The PDK used here is ASAP7 with modified .lib files: the timing, capacitance and power values were changed, while the .lef, .gds and wire RC files are unchanged. All results below are for the modified .lib, and differ from what the original PDK gives.

$ cat src/rtl/wb_arbiter_pkg.sv
// wb_arbiter_pkg: requester indices and register/data widths shared by the writeback arbiter files
package wb_arbiter_pkg;
  localparam int REQ_ALU = 0;
  localparam int REQ_LSU = 1;
  localparam int AW = 5;
  localparam int DW = 64;
endpackage

$ cat src/rtl/wb_scoreboard.sv
// wb_scoreboard: 32-entry pending-write scoreboard with busy queries; ports clk/reset_n, set (issue), clr (handshake), we3/r3 bypass, q_rs1/q_rs2 -> busy_rs1/busy_rs2
module wb_scoreboard
  import wb_arbiter_pkg::*;
(
  input  logic          clk,
  input  logic          reset_n,
  input  logic          set_en,
  input  logic [AW-1:0] set_rd,
  input  logic          clr_en,
  input  logic [AW-1:0] clr_rd,
  input  logic          we3,
  input  logic [AW-1:0] r3,
  input  logic [AW-1:0] q_rs1,
  input  logic [AW-1:0] q_rs2,
  output logic          busy_rs1,
  output logic          busy_rs2
);
  logic [31:0] pending, set_m, clr_m;
  always_comb begin
    set_m = set_en ? 32'd1 << set_rd : '0;
    clr_m = clr_en ? 32'd1 << clr_rd : '0;
  end
  // set applied after clear so a newer producer stays outstanding; bit 0 forced low
  always_ff @(posedge clk)
    if (!reset_n) pending <= '0;
    else pending <= ((pending & ~clr_m) | set_m) & ~32'd1;
  // the write cycle itself still reports busy since pending clears at the handshake
  assign busy_rs1 = pending[q_rs1] || (we3 && r3 == q_rs1 && q_rs1 != '0);
  assign busy_rs2 = pending[q_rs2] || (we3 && r3 == q_rs2 && q_rs2 != '0);
endmodule

$ cat src/rtl/wb_arbiter.sv
// wb_arbiter: ALU/LSU writeback arbiter with registered regfile write port (we3/r3/dw3) and scoreboard busy queries; WB_RR_FAIR_EN selects round-robin, else LSU fixed priority
module wb_arbiter
  import wb_arbiter_pkg::*;
(
  input  logic          clk,
  input  logic          reset_n,
  input  logic          alu_valid,
  output logic          alu_ready,
  input  logic [AW-1:0] alu_rd,
  input  logic [DW-1:0] alu_data,
  input  logic          lsu_valid,
  output logic          lsu_ready,
  input  logic [AW-1:0] lsu_rd,
  input  logic [DW-1:0] lsu_data,
  input  logic          issue_valid,
  input  logic [AW-1:0] issue_rd,
  input  logic [AW-1:0] q_rs1,
  input  logic [AW-1:0] q_rs2,
  output logic          busy_rs1,
  output logic          busy_rs2,
  output logic          we3,
  output logic [AW-1:0] r3,
  output logic [DW-1:0] dw3
);
  logic gnt_lsu, xfer;
  logic [AW-1:0] rd;
  logic [DW-1:0] data;
`ifdef WB_RR_FAIR_EN
  logic ptr;
  // ptr names the favoured requester; only a contended grant moves it
  always_ff @(posedge clk)
    if (!reset_n) ptr <= 1'(REQ_ALU);
    else if (alu_valid && lsu_valid) ptr <= gnt_lsu ? 1'(REQ_ALU) : 1'(REQ_LSU);
  assign gnt_lsu = lsu_valid && (!alu_valid || ptr == 1'(REQ_LSU));
`else
  assign gnt_lsu = lsu_valid;
`endif
  assign lsu_ready = reset_n && gnt_lsu;
  assign alu_ready = reset_n && alu_valid && !gnt_lsu;
  assign xfer = alu_ready || lsu_ready;
  assign rd = gnt_lsu ? lsu_rd : alu_rd;
  assign data = gnt_lsu ? lsu_data : alu_data;
  always_ff @(posedge clk)
    if (!reset_n) begin
      we3 <= 1'b0;
      r3 <= '0;
      dw3 <= '0;
    end else begin
      we3 <= xfer && rd != '0;
      if (xfer) begin
        r3 <= rd;
        dw3 <= data;
      end
    end
  wb_scoreboard u_sb (
    .clk(clk),
    .reset_n(reset_n),
    .set_en(issue_valid),
    .set_rd(issue_rd),
    .clr_en(xfer),
    .clr_rd(rd),
    .we3(we3),
    .r3(r3),
    .q_rs1(q_rs1),
    .q_rs2(q_rs2),
    .busy_rs1(busy_rs1),
    .busy_rs2(busy_rs2)
  );
endmodule

$ cat config.mk
export PLATFORM = asap7
export DESIGN_NAME = wb_arbiter
export DESIGN_NICKNAME = d
export VERILOG_FILES = /design/src/rtl/wb_arbiter_pkg.sv /design/src/rtl/wb_scoreboard.sv /design/src/rtl/wb_arbiter.sv
export SDC_FILE = /design/constraint.sdc
export NUM_CORES = 1
export LEC_CHECK = 0
export ABC_AREA = 1
export BUFFER_PORTS_ARGS = -buffer_cell BUFx2_ASAP7_75t_R
export CORE_ASPECT_RATIO = 1.4
export CORE_MARGIN = 1
export CORE_UTILIZATION = 54
export CORNER = TC
export DETAILED_ROUTE_END_ITERATION = 8
export HOLD_SLACK_MARGIN = 2.0
export PLACE_DENSITY = 0.81
export SLEW_MARGIN = 20
export SYNTH_ARGS = -nofsm -noshare
export SYNTH_HDL_FRONTEND = slang
export SYNTH_SLANG_ARGS = --single-unit
export TC_NLDM_LIB_FILES = /design/modified/asap7sc7p5t_AO_RVT_TT_nldm_211120.lib /design/modified/asap7sc7p5t_INVBUF_RVT_TT_nldm_220122.lib /design/modified/asap7sc7p5t_OA_RVT_TT_nldm_211120.lib /design/modified/asap7sc7p5t_SIMPLE_RVT_TT_nldm_211120.lib /design/modified/asap7sc7p5t_SEQ_RVT_TT_nldm_220123.lib
$ cat constraint.sdc
# times in ps, capacitances in fF
create_clock -name clk -period 430 [get_ports clk]
set_input_delay 64.5 -clock clk [delete_from_list [all_inputs] [get_ports clk]]
set_output_delay 64.5 -clock clk [all_outputs]
set_load 1 [all_outputs]
$ cat asap7_excerpts/config.mk
# From asap7/config.mk (excerpt)
# A value set with ?= is a default, which the design's own settings replace.
export DONT_USE_CELLS          = *x1p*_ASAP7* *xp*_ASAP7*
export DONT_USE_CELLS          += SDF* ICG*
export PLACE_DENSITY ?= 0.60
export MIN_ROUTING_LAYER       ?= M2
export MIN_CLK_ROUTING_LAYER   ?= M4
export MAX_ROUTING_LAYER       ?= M7
$ cat asap7_excerpts/tech.lef
# From asap7/lef/asap7_tech_1x_201209.lef (excerpt)
LAYER M2
  TYPE ROUTING ;
  DIRECTION HORIZONTAL ;
  WIDTH 0.018 ;
  PITCH 0.045 0.036 ;
END M2
LAYER M3
  TYPE ROUTING ;
  DIRECTION VERTICAL ;
  PITCH 0.036 ;
  WIDTH 0.018 ;
END M3
LAYER M4
  TYPE ROUTING ;
  DIRECTION HORIZONTAL ;
  PITCH 0.048 ;
  WIDTH 0.024 ;
END M4
LAYER M5
  TYPE ROUTING ;
  DIRECTION VERTICAL ;
  PITCH 0.048 ;
  WIDTH 0.024 ;
END M5
LAYER M6
  TYPE ROUTING ;
  DIRECTION HORIZONTAL ;
  PITCH 0.064 ;
  WIDTH 0.032 ;
END M6
LAYER M7
  TYPE ROUTING ;
  DIRECTION VERTICAL ;
  PITCH 0.064 ;
  WIDTH 0.032 ;
  TYPE ROUTING ;
  DIRECTION VERTICAL ;
END M7
# From asap7/lef/asap7sc7p5t_28_R_1x_220121a.lef (excerpt)
SITE asap7sc7p5t
  CLASS CORE ;
  SIZE 0.054 BY 0.270 ;
END asap7sc7p5t
$ cat asap7_excerpts/setRC.tcl
# From asap7/setRC.tcl (excerpt)
# kohm/um and fF/um, for estimates until the routed wires are extracted.
set_layer_rc -layer M2 -resistance 4.62311E-02 -capacitance 1.84542E-01
set_layer_rc -layer M3 -resistance 3.63251E-02 -capacitance 1.53955E-01
set_layer_rc -layer M4 -resistance 2.03083E-02 -capacitance 1.89434E-01
set_layer_rc -layer M5 -resistance 1.93005E-02 -capacitance 1.71593E-01
set_layer_rc -layer M6 -resistance 1.18619E-02 -capacitance 1.76146E-01
set_layer_rc -layer M7 -resistance 1.25311E-02 -capacitance 1.47030E-01
set_wire_rc -signal -resistance 3.23151E-02 -capacitance 1.73323E-01
set_wire_rc -clock -resistance 5.13971E-02 -capacitance 1.44549E-01
$ cat asap7_excerpts/modified/cells.lib
/* modified .lib (not the original values) */
/* An excerpt, not the whole library; the values are the modified ones that the flow read. Cells:
   for some kinds of gate, the type with the most total area after synthesis of run 1. Some cells of
   the worst setup path after layout of run 1 are included. Delay tables are given for some arcs of
   that path, cut to the rows and columns near its slews and loads. Further tables are examples,
   with their first few index points only. All files have the units and conditions of the first.
   Everything else is left out. */
/* /design/modified/asap7sc7p5t_AO_RVT_TT_nldm_211120.lib (modified) */
library (asap7sc7p5t_AO_RVT_TT_nldm_211120) {
  delay_model : table_lookup;
  capacitive_load_unit (1,ff);
  leakage_power_unit : "1pW";
  time_unit : "1ps";
  voltage_unit : "1V";
  input_threshold_pct_fall : 50;
  input_threshold_pct_rise : 50;
  nom_voltage : 0.7;
  output_threshold_pct_fall : 50;
  output_threshold_pct_rise : 50;
  slew_lower_threshold_pct_fall : 10;
  slew_lower_threshold_pct_rise : 10;
  slew_upper_threshold_pct_fall : 90;
  slew_upper_threshold_pct_rise : 90;
  lu_table_template (delay_template_7x7_x1) {
    variable_1 : input_net_transition;
    variable_2 : total_output_net_capacitance;
  }
  cell (AOI21x1_ASAP7_75t_R) {
    area : 0.11664;
    leakage_power () {
      value : 95.2193;
    }
    pin (Y) {
      direction : output;
      function : "(!A1 * !B) + (!A2 * !B)";
      max_capacitance : 23.04;
      timing () {
        related_pin : "A1";
        timing_sense : negative_unate;
        timing_type : combinational;
        cell_fall (delay_template_7x7_x1) {
          index_1 ("20, 40");
          index_2 ("1.44, 2.88");
          values ( \
            "17.7028, 22.8725", \
            "23.0647, 29.8171" \
          );
        }
      }
    }
    pin (A1) {
      direction : input;
      capacitance : 1.61315;
    }
    pin (A2) {
      direction : input;
      capacitance : 1.39677;
    }
    pin (B) {
      direction : input;
      capacitance : 1.64484;
    }
  }
}
/* /design/modified/asap7sc7p5t_INVBUF_RVT_TT_nldm_220122.lib (modified) */
library (asap7sc7p5t_INVBUF_RVT_TT_nldm_211120) {
  lu_table_template (delay_template_7x7_x1) {
    variable_1 : input_net_transition;
    variable_2 : total_output_net_capacitance;
  }
  power_lut_template (power_template_7x7_x1) {
    variable_1 : input_transition_time;
    variable_2 : total_output_net_capacitance;
  }
  cell (BUFx2_ASAP7_75t_R) {
    area : 0.0729;
    leakage_power () {
      value : 129.605;
    }
    pin (Y) {
      direction : output;
      function : "A";
      max_capacitance : 92.16;
    }
    pin (A) {
      direction : input;
      capacitance : 0.598392;
    }
  }
  cell (BUFx3_ASAP7_75t_R) {
    area : 0.08748;
    pin (Y) {
      direction : output;
      function : "A";
      max_capacitance : 92.16;
      timing () {
        related_pin : "A";
        timing_sense : positive_unate;
        timing_type : combinational;
        cell_fall (delay_template_7x7_x1) {
          index_1 ("5, 10, 20");
          index_2 ("1.44, 2.88");
          values ( \
            "20.7994, 23.5834", \
            "22.9161, 25.708", \
            "27.5281, 30.2955" \
          );
        }
      }
    }
    pin (A) {
      direction : input;
      capacitance : 0.705141;
    }
  }
  cell (INVx1_ASAP7_75t_R) {
    area : 0.04374;
    leakage_power () {
      value : 38.8807;
    }
    pin (Y) {
      direction : output;
      function : "!A";
      max_capacitance : 46.08;
      timing () {
        related_pin : "A";
        timing_sense : negative_unate;
        timing_type : combinational;
        cell_fall (delay_template_7x7_x1) {
          index_1 ("40, 80, 160");
          index_2 ("2.88, 5.76, 11.52");
          values ( \
            "42.5289, 60.6348, 92.8231", \
            "57.4301, 81.5565, 117.703", \
            "76.7523, 110.25, 159.384" \
          );
        }
      }
      internal_power () {
        related_pin : "A";
        rise_power (power_template_7x7_x1) {
          index_1 ("5, 10, 20");
          index_2 ("0.72, 1.44, 2.88");
          values ( \
            "0.117929, 0.121014, 0.123099", \
            "0.11275, 0.115661, 0.116552", \
            "0.110934, 0.112774, 0.116432" \
          );
        }
      }
    }
    pin (A) {
      direction : input;
      capacitance : 0.675722;
    }
  }
}
/* /design/modified/asap7sc7p5t_OA_RVT_TT_nldm_211120.lib (modified) */
library (asap7sc7p5t_OA_RVT_TT_nldm_211120) {
  lu_table_template (delay_template_7x7_x1) {
    variable_1 : input_net_transition;
    variable_2 : total_output_net_capacitance;
  }
  cell (OA211x2_ASAP7_75t_R) {
    area : 0.11664;
    leakage_power () {
      value : 223.409;
    }
    pin (Y) {
      direction : output;
      function : "(A1 * B * C) + (A2 * B * C)";
      max_capacitance : 92.16;
    }
    pin (A1) {
      direction : input;
      capacitance : 0.551544;
    }
    pin (A2) {
      direction : input;
      capacitance : 0.584106;
    }
    pin (B) {
      direction : input;
      capacitance : 0.445008;
    }
    pin (C) {
      direction : input;
      capacitance : 0.457033;
    }
  }
  cell (OAI21x1_ASAP7_75t_R) {
    area : 0.11664;
    pin (Y) {
      direction : output;
      function : "(!A1 * !A2) + (!B)";
      max_capacitance : 46.08;
      timing () {
        related_pin : "A2";
        timing_sense : negative_unate;
        timing_type : combinational;
        cell_rise (delay_template_7x7_x1) {
          index_1 ("10, 20, 40");
          index_2 ("1.44, 2.88");
          values ( \
            "19.4768, 27.0455", \
            "23.0597, 30.6272", \
            "28.6919, 37.3971" \
          );
        }
      }
    }
    pin (A1) {
      direction : input;
      capacitance : 1.25701;
    }
    pin (A2) {
      direction : input;
      capacitance : 1.07632;
    }
    pin (B) {
      direction : input;
      capacitance : 1.41328;
    }
  }
}
/* /design/modified/asap7sc7p5t_SIMPLE_RVT_TT_nldm_211120.lib (modified) */
library (asap7sc7p5t_SIMPLE_RVT_TT_nldm_211120) {
  lu_table_template (delay_template_7x7_x1) {
    variable_1 : input_net_transition;
    variable_2 : total_output_net_capacitance;
  }
  power_lut_template (power_template_7x7_x1) {
    variable_1 : input_transition_time;
    variable_2 : total_output_net_capacitance;
  }
  cell (AND4x1_ASAP7_75t_R) {
    area : 0.10206;
    leakage_power () {
      value : 100.419;
    }
    pin (Y) {
      direction : output;
      function : "(A * B * C * D)";
      max_capacitance : 46.08;
      timing () {
        related_pin : "A";
        timing_sense : positive_unate;
        timing_type : combinational;
        cell_rise (delay_template_7x7_x1) {
          index_1 ("5, 10");
          index_2 ("0.72, 1.44");
          values ( \
            "48.87, 56.5245", \
            "50.9645, 58.6846" \
          );
        }
      }
    }
    pin (A) {
      direction : input;
      capacitance : 0.850307;
    }
    pin (B) {
      direction : input;
      capacitance : 0.790105;
    }
    pin (C) {
      direction : input;
      capacitance : 0.785505;
    }
    pin (D) {
      direction : input;
      capacitance : 0.811924;
    }
  }
  cell (NAND2x1_ASAP7_75t_R) {
    area : 0.08748;
    leakage_power () {
      value : 129.554;
    }
    pin (Y) {
      direction : output;
      function : "(!A) + (!B)";
      max_capacitance : 46.08;
      internal_power () {
        related_pin : "B";
        rise_power (power_template_7x7_x1) {
          index_1 ("5, 10, 20");
          index_2 ("0.72, 1.44, 2.88");
          values ( \
            "0.160933, 0.167335, 0.17252", \
            "0.154602, 0.159617, 0.165419", \
            "0.148338, 0.152155, 0.157936" \
          );
        }
      }
    }
    pin (A) {
      direction : input;
      capacitance : 1.24763;
    }
    pin (B) {
      direction : input;
      capacitance : 1.24782;
    }
  }
  cell (NAND3x1_ASAP7_75t_R) {
    area : 0.16038;
    pin (Y) {
      direction : output;
      function : "(!A) + (!B) + (!C)";
      max_capacitance : 46.08;
      timing () {
        related_pin : "B";
        timing_sense : negative_unate;
        timing_type : combinational;
        cell_fall (delay_template_7x7_x1) {
          index_1 ("20, 40, 80");
          index_2 ("0.72, 1.44, 2.88");
          values ( \
            "14.3789, 17.3354, 22.6562", \
            "17.5921, 21.289, 27.5206", \
            "21.2929, 26.3128, 34.535" \
          );
        }
      }
    }
    pin (A) {
      direction : input;
      capacitance : 1.62991;
    }
    pin (B) {
      direction : input;
      capacitance : 1.58802;
    }
    pin (C) {
      direction : input;
      capacitance : 1.52208;
    }
  }
  cell (NOR2x1_ASAP7_75t_R) {
    area : 0.08748;
    leakage_power () {
      value : 88.6278;
    }
    pin (Y) {
      direction : output;
      function : "(!A * !B)";
      max_capacitance : 46.08;
      timing () {
        related_pin : "B";
        timing_sense : negative_unate;
        timing_type : combinational;
        cell_fall (delay_template_7x7_x1) {
          index_1 ("20, 40, 80, 160");
          index_2 ("0.72, 1.44");
          values ( \
            "13.3176, 16.9109", \
            "17.4173, 22.3148", \
            "23.0148, 29.595", \
            "30.7517, 39.7306" \
          );
        }
      }
    }
    pin (A) {
      direction : input;
      capacitance : 1.39189;
    }
    pin (B) {
      direction : input;
      capacitance : 1.41388;
    }
  }
  cell (OR5x1_ASAP7_75t_R) {
    area : 0.11664;
    leakage_power () {
      value : 79.1268;
    }
    pin (Y) {
      direction : output;
      function : "(A) + (B) + (C) + (D) + (E)";
      max_capacitance : 46.08;
      timing () {
        related_pin : "A";
        timing_sense : positive_unate;
        timing_type : combinational;
        cell_rise (delay_template_7x7_x1) {
          index_1 ("5, 10, 20");
          index_2 ("0.72, 1.44, 2.88");
          values ( \
            "27.4586, 32.8315, 42.6992", \
            "30.333, 35.6634, 45.5021", \
            "35.8269, 41.1175, 50.9202" \
          );
        }
      }
    }
    pin (A) {
      direction : input;
      capacitance : 0.738825;
    }
    pin (B) {
      direction : input;
      capacitance : 0.671624;
    }
    pin (C) {
      direction : input;
      capacitance : 0.669249;
    }
    pin (D) {
      direction : input;
      capacitance : 0.670149;
    }
    pin (E) {
      direction : input;
      capacitance : 0.7235;
    }
  }
  cell (XOR2x2_ASAP7_75t_R) {
    area : 0.16038;
    leakage_power () {
      value : 311.084;
    }
    pin (Y) {
      direction : output;
      function : "(A * !B) + (!A * B)";
      max_capacitance : 92.16;
      timing () {
        related_pin : "A";
        timing_sense : positive_unate;
        timing_type : combinational;
        when : "!B";
        cell_rise (delay_template_7x7_x1) {
          index_1 ("5, 10");
          index_2 ("1.44, 2.88");
          values ( \
            "29.7885, 34.8405", \
            "31.3485, 36.397" \
          );
        }
      }
    }
    pin (A) {
      direction : input;
      capacitance : 1.29838;
    }
    pin (B) {
      direction : input;
      capacitance : 1.37056;
    }
  }
}
/* /design/modified/asap7sc7p5t_SEQ_RVT_TT_nldm_220123.lib (modified) */
library (asap7sc7p5t_SEQ_RVT_TT_nldm_220123) {
  lu_table_template (delay_template_7x7) {
    variable_1 : input_net_transition;
    variable_2 : total_output_net_capacitance;
  }
  power_lut_template (passive_power_template_7x1) {
    variable_1 : input_transition_time;
  }
  cell (DFFHQNx1_ASAP7_75t_R) {
    area : 0.2916;
    leakage_power () {
      value : 303.253;
    }
    pin (QN) {
      direction : output;
      function : "IQN";
      max_capacitance : 46.08;
      timing () {
        related_pin : "CLK";
        timing_sense : non_unate;
        timing_type : rising_edge;
        cell_rise (delay_template_7x7) {
          index_1 ("20, 40, 80");
          index_2 ("0.72, 1.44, 2.88");
          values ( \
            "81.954, 89.6641, 102.205", \
            "90.4872, 98.2008, 110.751", \
            "102.253, 109.937, 122.495" \
          );
        }
      }
    }
    pin (CLK) {
      direction : input;
      capacitance : 0.607662;
      internal_power () {
        when : "(!D * !QN)";
        fall_power (passive_power_template_7x1) {
          index_1 ("5, 10");
          values ( \
            "0.556622, 0.553293" \
          );
        }
      }
    }
    pin (D) {
      direction : input;
      capacitance : 0.715292;
    }
    ff (IQN,IQNN) {
      clocked_on : "CLK";
      next_state : "!D";
    }
  }
}
# results with the modified .lib
======== The excerpt's cells in the synthesized netlist of run 1 ========
cells by type
  cell type                      count  area (um^2)
  DFFHQNx1                       101    29.452
  NAND2x1                        150    13.122
  INVx1                          193    8.442
  OA211x2                        69     8.048
  OAI21x1                        68     7.932
  NOR2x1                         55     4.811
  AOI21x1                        40     4.666
  OR5x1                          28     3.266
  BUFx2                          43     3.135
  NAND3x1                        19     3.047
  BUFx3                          11     0.962
  XOR2x2                         4      0.642
  AND4x1                         3      0.306
  types not in the excerpt (16)  125    13.472
  total                          909    101.302

======== Slew, load and delay along the final worst setup path of run 1 ========
Loads are pin plus wire capacitance. Wire resistance can move a delay away from a plain table lookup.
launch
  kind .................................... register -> output
  launch clock arrival .................... 92.3 ps
arcs
  cell type  pins     edge in and out  input wire delay (ps)  input transition (ps)  fanout  load capacitance (fF)  cell delay (ps)  arrival at the output (ps)
  DFFHQNx1   CLK->QN  rise->rise       0.0                    48.9                   2       1.97                   105.4            197.7
  INVx1      A->Y     rise->fall       0.0                    46.7                   2       3.27                   47.4             245.1
  OAI21x1    A1->Y    fall->rise       0.3                    56.5                   1       1.48                   35.8             281.2
  NOR2x1     B->Y     rise->fall       0.1                    45.2                   1       1.16                   21.3             302.6
  OAI21x1    A2->Y    fall->rise       0.1                    21.7                   1       1.82                   25.5             328.2
  AOI21x1    A1->Y    rise->fall       0.2                    34.2                   1       1.66                   22.4             350.7
  OAI21x1    A2->Y    fall->rise       0.3                    26.7                   1       1.63                   26.0             377.0
  NAND3x1    B->Y     rise->fall       0.1                    34.2                   1       0.77                   16.9             394.0
  BUFx3      A->Y     fall->fall       0.1                    18.6                   1       1.11                   26.2             420.2
end of the path
  arrival time ............................ 420.3 ps
  data required time ...................... 365.5 ps
  slack ................................... -54.8 ps

# results with the modified .lib
==> qor.yml, run 1 <==
antennaDiodeCount: 0
synth_cell_type_count: 29
fmax_ghz: 2.06
core_area_sq_um: 183
dr_wl_m3_um: 1090
vias_per_cell: 6.51
async_reset_ff_share_pct: 0
critPathMaxFanout: 2
synth_compound_area_share_pct: 29.1
place_ws_ps: 14.1
grt_max_degree: 113
portBuffers: 231
die_x_um: 13.6
fillers: 999
final_cell_mix: "BUFx2, INVx1, NAND2x1"
fin_ws_ps: -54.8
crit_family: "compound AO/OA/AOI/OAI gates"
layout_commonest_cell: "BUFx2"
wl_m4_um: 268
start_util_pct: 55.3
drtIter0Drc: 173
avgSynthCellArea_sq_um: 0.111
synth_xor_area_share_pct: 0.792
numCtsBuffers: 9
synth_top_flop_cell: "DFFHQNx1"
syn_nets: 1067
synth_seq_area_share_pct: 29.1
die_area_sq_um: 247
ctsHoldBuffers: 0
cpMostUsedCell: "OAI21x1"
clk_path_buf_depth: 2
power_density_mw_per_mm2: 5830
io-pin-count: 232
crit_arrival_ps: 420
worst_hold_slack_ps: 23.8
critPathMaxStageDelay_ps: 105
synth_fa_ha_area_share_pct: 0
rsz0062_at_grt: "yes"
fin_crit_sh_pct: 113
fin_crit_ps: 485
dr.pass1.iters: 4
die_h_um: 18.2
clock_latency_ps: 92
hold_viol: 0
path_class: "flop to output port"
globalRoute.totalOverflow: 0
ys_ff_latch: 101
maxSlewHeadroom_pct: 5.16
clk_pin_slew_worst_paths_ps: 49
drive_gt1_share_pct: 39.4
power_leakage_uw: 0.114
clkSinkCount: 101
status: "finished, violations left"
cp.buffers_inverters: 2
drc: 0
cp-end-kind: "output port"
drt-m2-wl_um: 674
clockRootBuffer: "BUFx4"
worstMarginPinSlew_ps: 303
fin_nets: 1271
row_count: 59
violations: "negative setup slack"
areaGrowthSynthToFinish_pct: 20.0
final_core_util_pct: 66.3
synth_comb_area_leader: "compound AO/OA/AOI/OAI gates"
grt_pass1_vias: 7688
setup_viol: 2
grt_util_all_layers_pct: 11.0
netlist_instances: 909
ant_nets: 0
start_kind: "flop"
netlist_area_sq_um: 101
placed_cells: 1219
slowest_stage: "DFFHQNx1"
vias: 8048
place.gp.congestion: 0.568
cp_cell_sequence: "INVx1 -> OAI21x1 -> NOR2x1 -> OAI21x1 -> AOI21x1 -> OAI21x1 -> NAND3x1 -> BUFx3"
min_path_type: "primary input to flop"
finalClockSkew_ps: 0
dpl.hpwl_um: 1770
cts_tree: "done"
grt_pass1_wl_um: 3500
slew_violations: 0
stdcell_area_sq_um: 122
maxCapViolations: 0
wl_per_cell_um: 1.77
synth_simple_gate_area_share_pct: 25.9
place_area_sq_um: 119
peakVddDrop_uv: 2260
wirelength_um: 2190
h-tree-depth: 3
final_cells: 1236
critPathRequiredTime_ps: 366
yosysWarningCount: 1
==> synth_stat cells, drive strengths merged, types with 2 or more instances <==
cell    count  area [sq um]
AND4        3         0.306
OR3         4         0.350
INV       199          8.92
OAI21      68          7.93
AO21       18          1.57
NOR3        2         0.321
OA21       70          7.14
OR5        28          3.27
AOI21      40          4.67
AND3        2         0.175
OA211      69          8.05
NOR2       58          5.25
NAND2     153          13.6
DFFHQN    101          29.5
NAND3      19          3.05
XOR2        4         0.642
BUF        69          6.34
==> layout make-up <==
type                    count  area, sq um  area share, %
clock buffers               9        0.919          0.756
clock inverters             7         1.69           1.39
inverters                 199         9.04           7.44
multi-input cells         540         56.6           46.6
flip-flops and latches    101         29.5           24.2
well taps                 118         3.44           2.83
repair buffers            262         20.4           16.8
==> path summary, 6_finish.rpt <==
check                                endpoint  slack, ps  depth (start not counted)                   startpoint
setup reg to reg           r3[4]$_SDFFE_PN0P_        181                          2           r3[4]$_SDFFE_PN0P_
hold reg to reg   u_sb.pending[12]$_SDFF_PN0_        122                          3  u_sb.pending[12]$_SDFF_PN0_
setup / recovery                     busy_rs1        -55                          8  u_sb.pending[23]$_SDFF_PN0_
hold / removal            dw3[4]$_SDFFE_PN0P_         24                          2                      reset_n
==> timing repair <==
item	CTS	global route
pin swaps	3	2
setup endpoints to repair	2	2
endpoints found under the hold margin	0	0
resized for setup	3	4
setup buffers	1	0
==> flip-flops by register name, summed over array words and instances (netlist names) <==
signal / flops
dw3: 64
u_sb.pending: 31
r3: 5
we3: 1
==> logic make-up after synthesis <==
logic type / after synthesis
flops: 101
compound gates: 266
xor+xnor: 5
buf+inv: 268
simple gates: 269
==> metrics by stage <==
| step | total power [uW] | setup TNS [ps] |
|---|---|---|
| 6_report | 709 | -107 |
| 5_1_grt | 730 | -135 |
| 4_1_cts | 710 | -112 |
| 3_5_place_dp | 535 | 0 |
| 3_3_place_gp | 533 | 0 |
| 2_1_floorplan | 476 | 0 |
==> per-layer routing <==
metal  track usage (%)  share of wire (%)  up-vias
M1                   -                  -     3323
M2                19.9                 31     4089
M3                23.3                 50      486
M4                5.77                 12      146
M5                4.96                6.8        4
M6                   0                  0        0
M7                   0                  0        -
==> power breakdown <==
group | internal, uW | total, uW | switching, uW
sequential | 288 | 295 | 6.95
combinational | 95.3 | 228 | 133
clock | 52.4 | 185 | 133
total | 436 | 709 | 273
Note: power is estimated with default switching activity, not from simulation.
==> inputs of run 2 (changes only) <==
--- a/config.mk
+++ b/config.mk
@@ -7,13 +7,15 @@
 export LEC_CHECK = 0
 export ABC_AREA = 1
 export BUFFER_PORTS_ARGS = -buffer_cell BUFx2_ASAP7_75t_R
+export CELL_PAD_IN_SITES_DETAIL_PLACEMENT = 0
+export CELL_PAD_IN_SITES_GLOBAL_PLACEMENT = 1
 export CORE_ASPECT_RATIO = 1.4
 export CORE_MARGIN = 1
-export CORE_UTILIZATION = 54
+export CORE_UTILIZATION = 40
 export CORNER = TC
 export DETAILED_ROUTE_END_ITERATION = 8
 export HOLD_SLACK_MARGIN = 2.0
-export PLACE_DENSITY = 0.81
+export PLACE_DENSITY = 0.8
 export SLEW_MARGIN = 20
 export SYNTH_ARGS = -nofsm -noshare
 export SYNTH_HDL_FRONTEND = slang
# results with the modified .lib
==> qor.yml, run 2 (same netlist as run 1, synthesis figures left out) <==
regMostFlops: "dw3"  # unchanged
dr_wl_m3_um: 1140  # was 1090 um
clkSinkCount: 101  # unchanged
dpl.hpwl_um: 1880  # was 1770 um
clock_latency_ps: 93  # was 92 ps
areaGrowthSynthToFinish_pct: 22.2  # was 20.0%
grt_max_degree: 106  # was 113
cp.buffers_inverters: 1  # was 2
clk_pin_slew_worst_paths_ps: 50  # was 49 ps
core_area_sq_um: 249  # was 183 sq um
antennaDiodeCount: 0  # unchanged
grt_util_all_layers_pct: 8.76  # was 11.0%
power_density_mw_per_mm2: 5760  # was 5830 mW/mm^2
min_path_type: "primary input to flop"  # unchanged
largest_reg_flops: 64  # unchanged
slowest_stage: "DFFHQNx1"  # unchanged
row_count: 69  # was 59
start_util_pct: 40.6  # was 55.3%
power_leakage_uw: 0.117  # was 0.114 uW
cp-end-kind: "output port"  # unchanged
maxSlewHeadroom_pct: 24.7  # was 5.16%
drtIter0Drc: 150  # was 173
start_kind: "flop"  # unchanged
violations: "negative setup slack"  # unchanged
grt_pass1_wl_um: 3610  # was 3500 um
portBuffers: 231  # unchanged
wirelength_um: 2300  # was 2190 um
path_class: "flop to output port"  # unchanged
ctsHoldBuffers: 0  # unchanged
drive_gt1_share_pct: 40.4  # was 39.4%
peakVddDrop_uv: 2000  # was 2260 uV
numCtsBuffers: 9  # unchanged
fin_nets: 1278  # was 1271
final_cell_mix: "BUFx2, INVx1, NAND2x1"  # unchanged
fin_ws_ps: -51.1  # was -54.8 ps
die_area_sq_um: 322  # was 247 sq um
worstMarginPinSlew_ps: 241  # was 303 ps
crit_family: "simple AND/OR/NAND/NOR gates"  # was compound AO/OA/AOI/OAI gates
finalPower_uw: 713  # was 709 uW
maxCapViolations: 0  # unchanged
drc: 0  # unchanged
vias_per_cell: 6.21  # was 6.51
top_regs: "dw3: 64 flops, u_sb.pending: 31 flops, r3: 5 flops"  # unchanged
cpMostUsedCell: "NAND3x1"  # was OAI21x1
stdcell_area_sq_um: 124  # was 122 sq um
critPathMaxStageDelay_ps: 124  # was 105 ps
place.gp.congestion: 0.570  # was 0.568
dr.pass1.iters: 4  # unchanged
fin_setup_tns_ps: -102  # was -107 ps
rrSetupSlack_ps: 187  # was 181 ps
slew_violations: 0  # unchanged
cts_tree: "done"  # unchanged
vias: 7841  # was 8048
ant_nets: 0  # unchanged
fmax_ghz: 2.08  # was 2.06 GHz
die_x_um: 15.4  # was 13.6 um
grt_pass1_vias: 7675  # was 7688
drt-m2-wl_um: 736  # was 674 um
cp_cell_sequence: "AND4x2 -> OAI21x1 -> NAND3x1 -> NAND3x1 -> BUFx2"  # was INVx1 -> OAI21x1 -> NOR2x1 -> OAI21x1 -> AOI21x1 -> OAI21x1 -> NAND3x1 -> BUFx3
hold_viol: 0  # unchanged
globalRoute.totalOverflow: 0  # unchanged
wl_m4_um: 254  # was 268 um
layout_commonest_cell: "BUFx2"  # unchanged
fin_crit_ps: 481  # was 485 ps
critPathRequiredTime_ps: 366  # about the same
critPathMaxFanout: 4  # was 2
fin_crit_sh_pct: 112  # was 113%
h-tree-depth: 3  # unchanged
clockRootBuffer: "BUFx4"  # unchanged
clk_path_buf_depth: 2  # unchanged
wl_per_cell_um: 1.82  # was 1.77 um
die_h_um: 20.8  # was 18.2 um
status: "finished, violations left"  # unchanged
setup_viol: 2  # unchanged
finalClockSkew_ps: 0  # unchanged
crit_arrival_ps: 417  # was 420 ps
rsz0062_at_grt: "yes"  # unchanged
place_area_sq_um: 120  # was 119 sq um
io-pin-count: 232  # unchanged
## run 2: cell types whose count changed in the layout (fill, tap and decap cells not counted), moves of 2 or more
cell	previous run	this run
CKINVDCx8	0	2
INVx1	187	182
BUFx24	1	3
BUFx6f	8	11
INVx2	6	11
## run 2: metrics by stage
stage	setup slack [ps]	hold slack (ps)	cells	utilization, %
after floorplan	58.8	94.8	909	-
after global placement	37.2	124	1244	48.2
after detailed placement	36.1	123	1244	48.2
after CTS	-57.5	42.3	1261	49.4
after global routing	-69.2	40.2	1263	49.6
final	-51.1	47.4	1263	49.6
## run 2: power by group
| part | switching (uW) | internal [uW] | leakage, uW |
|---|---|---|---|
| logic | 134 | 98.7 | 0.0850 |
| registers | 6.54 | 288 | 0.0299 |
| clock network | 133 | 51.9 | 0.00193 |
## run 2: worst min-delay path, stage by stage
cell and delay [ps]:
BUFx2 19, NAND2x1 11, OA21x2 25, NAND2x1 10
OA211x2 44
## run 2: layout make-up
class / count / area (sq um)
Fill cell: 1399 / 126
Timing Repair Buffer: 269 / 21.9
Sequential cell: 101 / 29.5
Tap cell: 138 / 4.02
Inverter: 199 / 9.11
Clock buffer: 9 / 0.919
Multi-Input combinational cell: 540 / 56.6
Clock inverter: 7 / 1.82
## run 2: path summary, 6_finish.rpt
path                                             startpoint                          end  cells past startpoint
worst max register to register           r3[4]$_SDFFE_PN0P_           r3[4]$_SDFFE_PN0P_                      2
worst min register to register  u_sb.pending[20]$_SDFF_PN0_  u_sb.pending[20]$_SDFF_PN0_                      3
worst min-delay path                           lsu_data[61]         dw3[61]$_SDFFE_PN0P_                      5
worst max-delay path                     r3[1]$_SDFFE_PN0P_                     busy_rs2                      5
## run 2: metal layers
metal	global-route usage, %	up-vias	share of wire, %
M1	-	3337	-
M2	15.3	3953	32
M3	18.4	397	50
M4	4.46	152	11
M5	4.65	2	7.2
M6	0	0	0
M7	0	-	0
## run 2: repair_timing
action,4_1_cts,5_1_grt
endpoints found under the setup margin,2,2
setup buffers,1,1
pin swaps,5,6
gates resized for setup,5,7
==> inputs of run 3 (changes only) <==
--- a/config.mk
+++ b/config.mk
@@ -16,7 +16,8 @@
 export DETAILED_ROUTE_END_ITERATION = 8
 export HOLD_SLACK_MARGIN = 2.0
 export PLACE_DENSITY = 0.8
-export SLEW_MARGIN = 20
+export SETUP_SLACK_MARGIN = 40.0
+export SLEW_MARGIN = 10
 export SYNTH_ARGS = -nofsm -noshare
 export SYNTH_HDL_FRONTEND = slang
 export SYNTH_SLANG_ARGS = --single-unit
# results with the modified .lib
==> qor.yml, run 3 (same netlist as run 1, synthesis figures left out) <==
dpl.hpwl_um: 1880  # unchanged
drt-m2-wl_um: 731  # was 736 um
die_area_sq_um: 322  # unchanged
regMostFlops: "dw3"  # unchanged
wirelength_um: 2290  # was 2300 um
worst_hold_slack_ps: 46.7  # was 47.4 ps
fin_crit_sh_pct: 112  # about the same
clkSinkCount: 101  # unchanged
cts_tree: "done"  # unchanged
power_leakage_uw: 0.116  # was 0.117 uW
final_core_util_pct: 49.5  # was 49.6%
final_cell_mix: "BUFx2, INVx1, NAND2x1"  # unchanged
cp-end-kind: "output port"  # unchanged
cp_cell_sequence: "AND4x2 -> OAI21x1 -> NAND3x1 -> NAND3x1 -> BUFx2"  # unchanged
drc: 0  # unchanged
final_cells: 1262  # was 1263
path_class: "flop to output port"  # unchanged
place.gp.congestion: 0.570  # unchanged
die_x_um: 15.4  # unchanged
start_kind: "flop"  # unchanged
clk_pin_slew_worst_paths_ps: 51  # was 50 ps
drtIter0Drc: 144  # was 150
slew_violations: 0  # unchanged
layout_commonest_cell: "BUFx2"  # unchanged
setup_viol: 2  # unchanged
min_path_type: "primary input to flop"  # unchanged
wl_m4_um: 255  # was 254 um
critPathMaxStageDelay_ps: 124  # about the same
row_count: 69  # unchanged
worstMarginPinSlew_ps: 294  # was 241 ps
violations: "negative setup slack"  # unchanged
hold_viol: 0  # unchanged
h-tree-depth: 3  # unchanged
clock_latency_ps: 94  # was 93 ps
maxSlewHeadroom_pct: 8.12  # was 24.7%
status: "finished, violations left"  # unchanged
fin_ws_ps: -51.1  # about the same
maxCapViolations: 0  # unchanged
rsz0062_at_grt: "yes"  # unchanged
slowest_stage: "DFFHQNx1"  # unchanged
io-pin-count: 232  # unchanged
crit_family: "simple AND/OR/NAND/NOR gates"  # unchanged
fmax_ghz: 2.08  # about the same
fin_nets: 1277  # was 1278
dr.pass1.iters: 4  # unchanged
wl_per_cell_um: 1.82  # about the same
placed_cells: 1244  # unchanged
ant_nets: 0  # unchanged
antennaDiodeCount: 0  # unchanged
drive_gt1_share_pct: 40.3  # was 40.4%
grt_pass1_wl_um: 3610  # unchanged
finalClockSkew_ps: 0  # unchanged
dr_wl_m3_um: 1140  # about the same
cp.buffers_inverters: 1  # unchanged
areaGrowthSynthToFinish_pct: 21.8  # was 22.2%
die_h_um: 20.8  # unchanged
crit_arrival_ps: 417  # about the same
start_util_pct: 40.6  # unchanged
top_regs: "dw3: 64 flops, u_sb.pending: 31 flops, r3: 5 flops"  # unchanged
grt_max_degree: 106  # unchanged
clockRootBuffer: "BUFx4"  # unchanged
peakVddDrop_uv: 2030  # was 2000 uV
fin_crit_ps: 481  # about the same
fillers: 1401  # was 1399
vias: 7808  # was 7841
cpMostUsedCell: "NAND3x1"  # unchanged
numCtsBuffers: 9  # unchanged
critPathMaxFanout: 4  # unchanged
portBuffers: 231  # unchanged
grt_util_all_layers_pct: 8.76  # unchanged
critPathRequiredTime_ps: 366  # about the same
power_density_mw_per_mm2: 5770  # was 5760 mW/mm^2
globalRoute.totalOverflow: 0  # unchanged
clk_path_buf_depth: 2  # unchanged
grt_pass1_vias: 7675  # unchanged
core_area_sq_um: 249  # unchanged
vias_per_cell: 6.19  # was 6.21
largest_reg_flops: 64  # unchanged
## run 3: cell types whose count changed in the layout (fill, tap and decap cells not counted)
cell    before  now
BUFx24       3    2
## run 3: path summary, 6_finish.rpt
path         cells after the start  slack (ps)                        start                     endpoint
max                              5         -51           r3[1]$_SDFFE_PN0P_                     busy_rs2
min                              5          47                 lsu_data[61]         dw3[61]$_SDFFE_PN0P_
max reg2reg                      2         186           r3[4]$_SDFFE_PN0P_           r3[4]$_SDFFE_PN0P_
min reg2reg                      3         120  u_sb.pending[20]$_SDFF_PN0_  u_sb.pending[20]$_SDFF_PN0_
## run 3: area by class of cell
cell class | count | area (sq um) | area share [%]
Sequential cell | 101 | 29.5 | 23.9
Clock inverter | 7 | 1.82 | 1.48
Tap cell | 138 | 4.02 | 3.26
Clock buffer | 9 | 0.919 | 0.744
Timing Repair Buffer | 268 | 21.4 | 17.4
Inverter | 199 | 9.11 | 7.39
Multi-Input combinational cell | 540 | 56.6 | 45.9
## run 3: stage by stage
step           total power, uW  TNS, ps  instance area (sq um)  setup WS (ps)
6_report                   712     -102                    123          -51.1
2_1_floorplan              476        0                    101           58.8
4_1_cts                    717     -111                    123          -57.5
5_1_grt                    735     -133                    123          -69.2
3_5_place_dp               539        0                    120           36.1
3_3_place_gp               538        0                    120           37.2
## run 3: what timing repair did
| item | CTS | global route |
|---|---|---|
| gates resized for setup | 5 | 7 |
| pin swaps | 5 | 6 |
| hold buffers | 0 | 0 |
| setup buffers | 1 | 1 |
| setup endpoints to repair | 2 | 2 |
## run 3: worst min-delay path, stage by stage
cell	delay, ps
BUFx2	19
NAND2x1	11
OA21x2	25
NAND2x1	10
OA211x2	44
## run 3: layer usage
metal / vias up / part of all wire, % / track usage (%)
M1: 3335 / - / -
M2: 3909 / 32 / 15.3
M3: 408 / 50 / 18.4
M4: 154 / 11 / 4.46
M5: 2 / 7.2 / 4.65
M6: 0 / 0 / 0
M7: - / 0 / 0
## run 3: power breakdown
part           internal [uW]  leakage (uW)  switching (uW)  total, uW
clock                   51.9       0.00193             134        186
combinational           97.8        0.0844             133        231
sequential               288        0.0299            6.56        295
total                    438         0.116             273        712
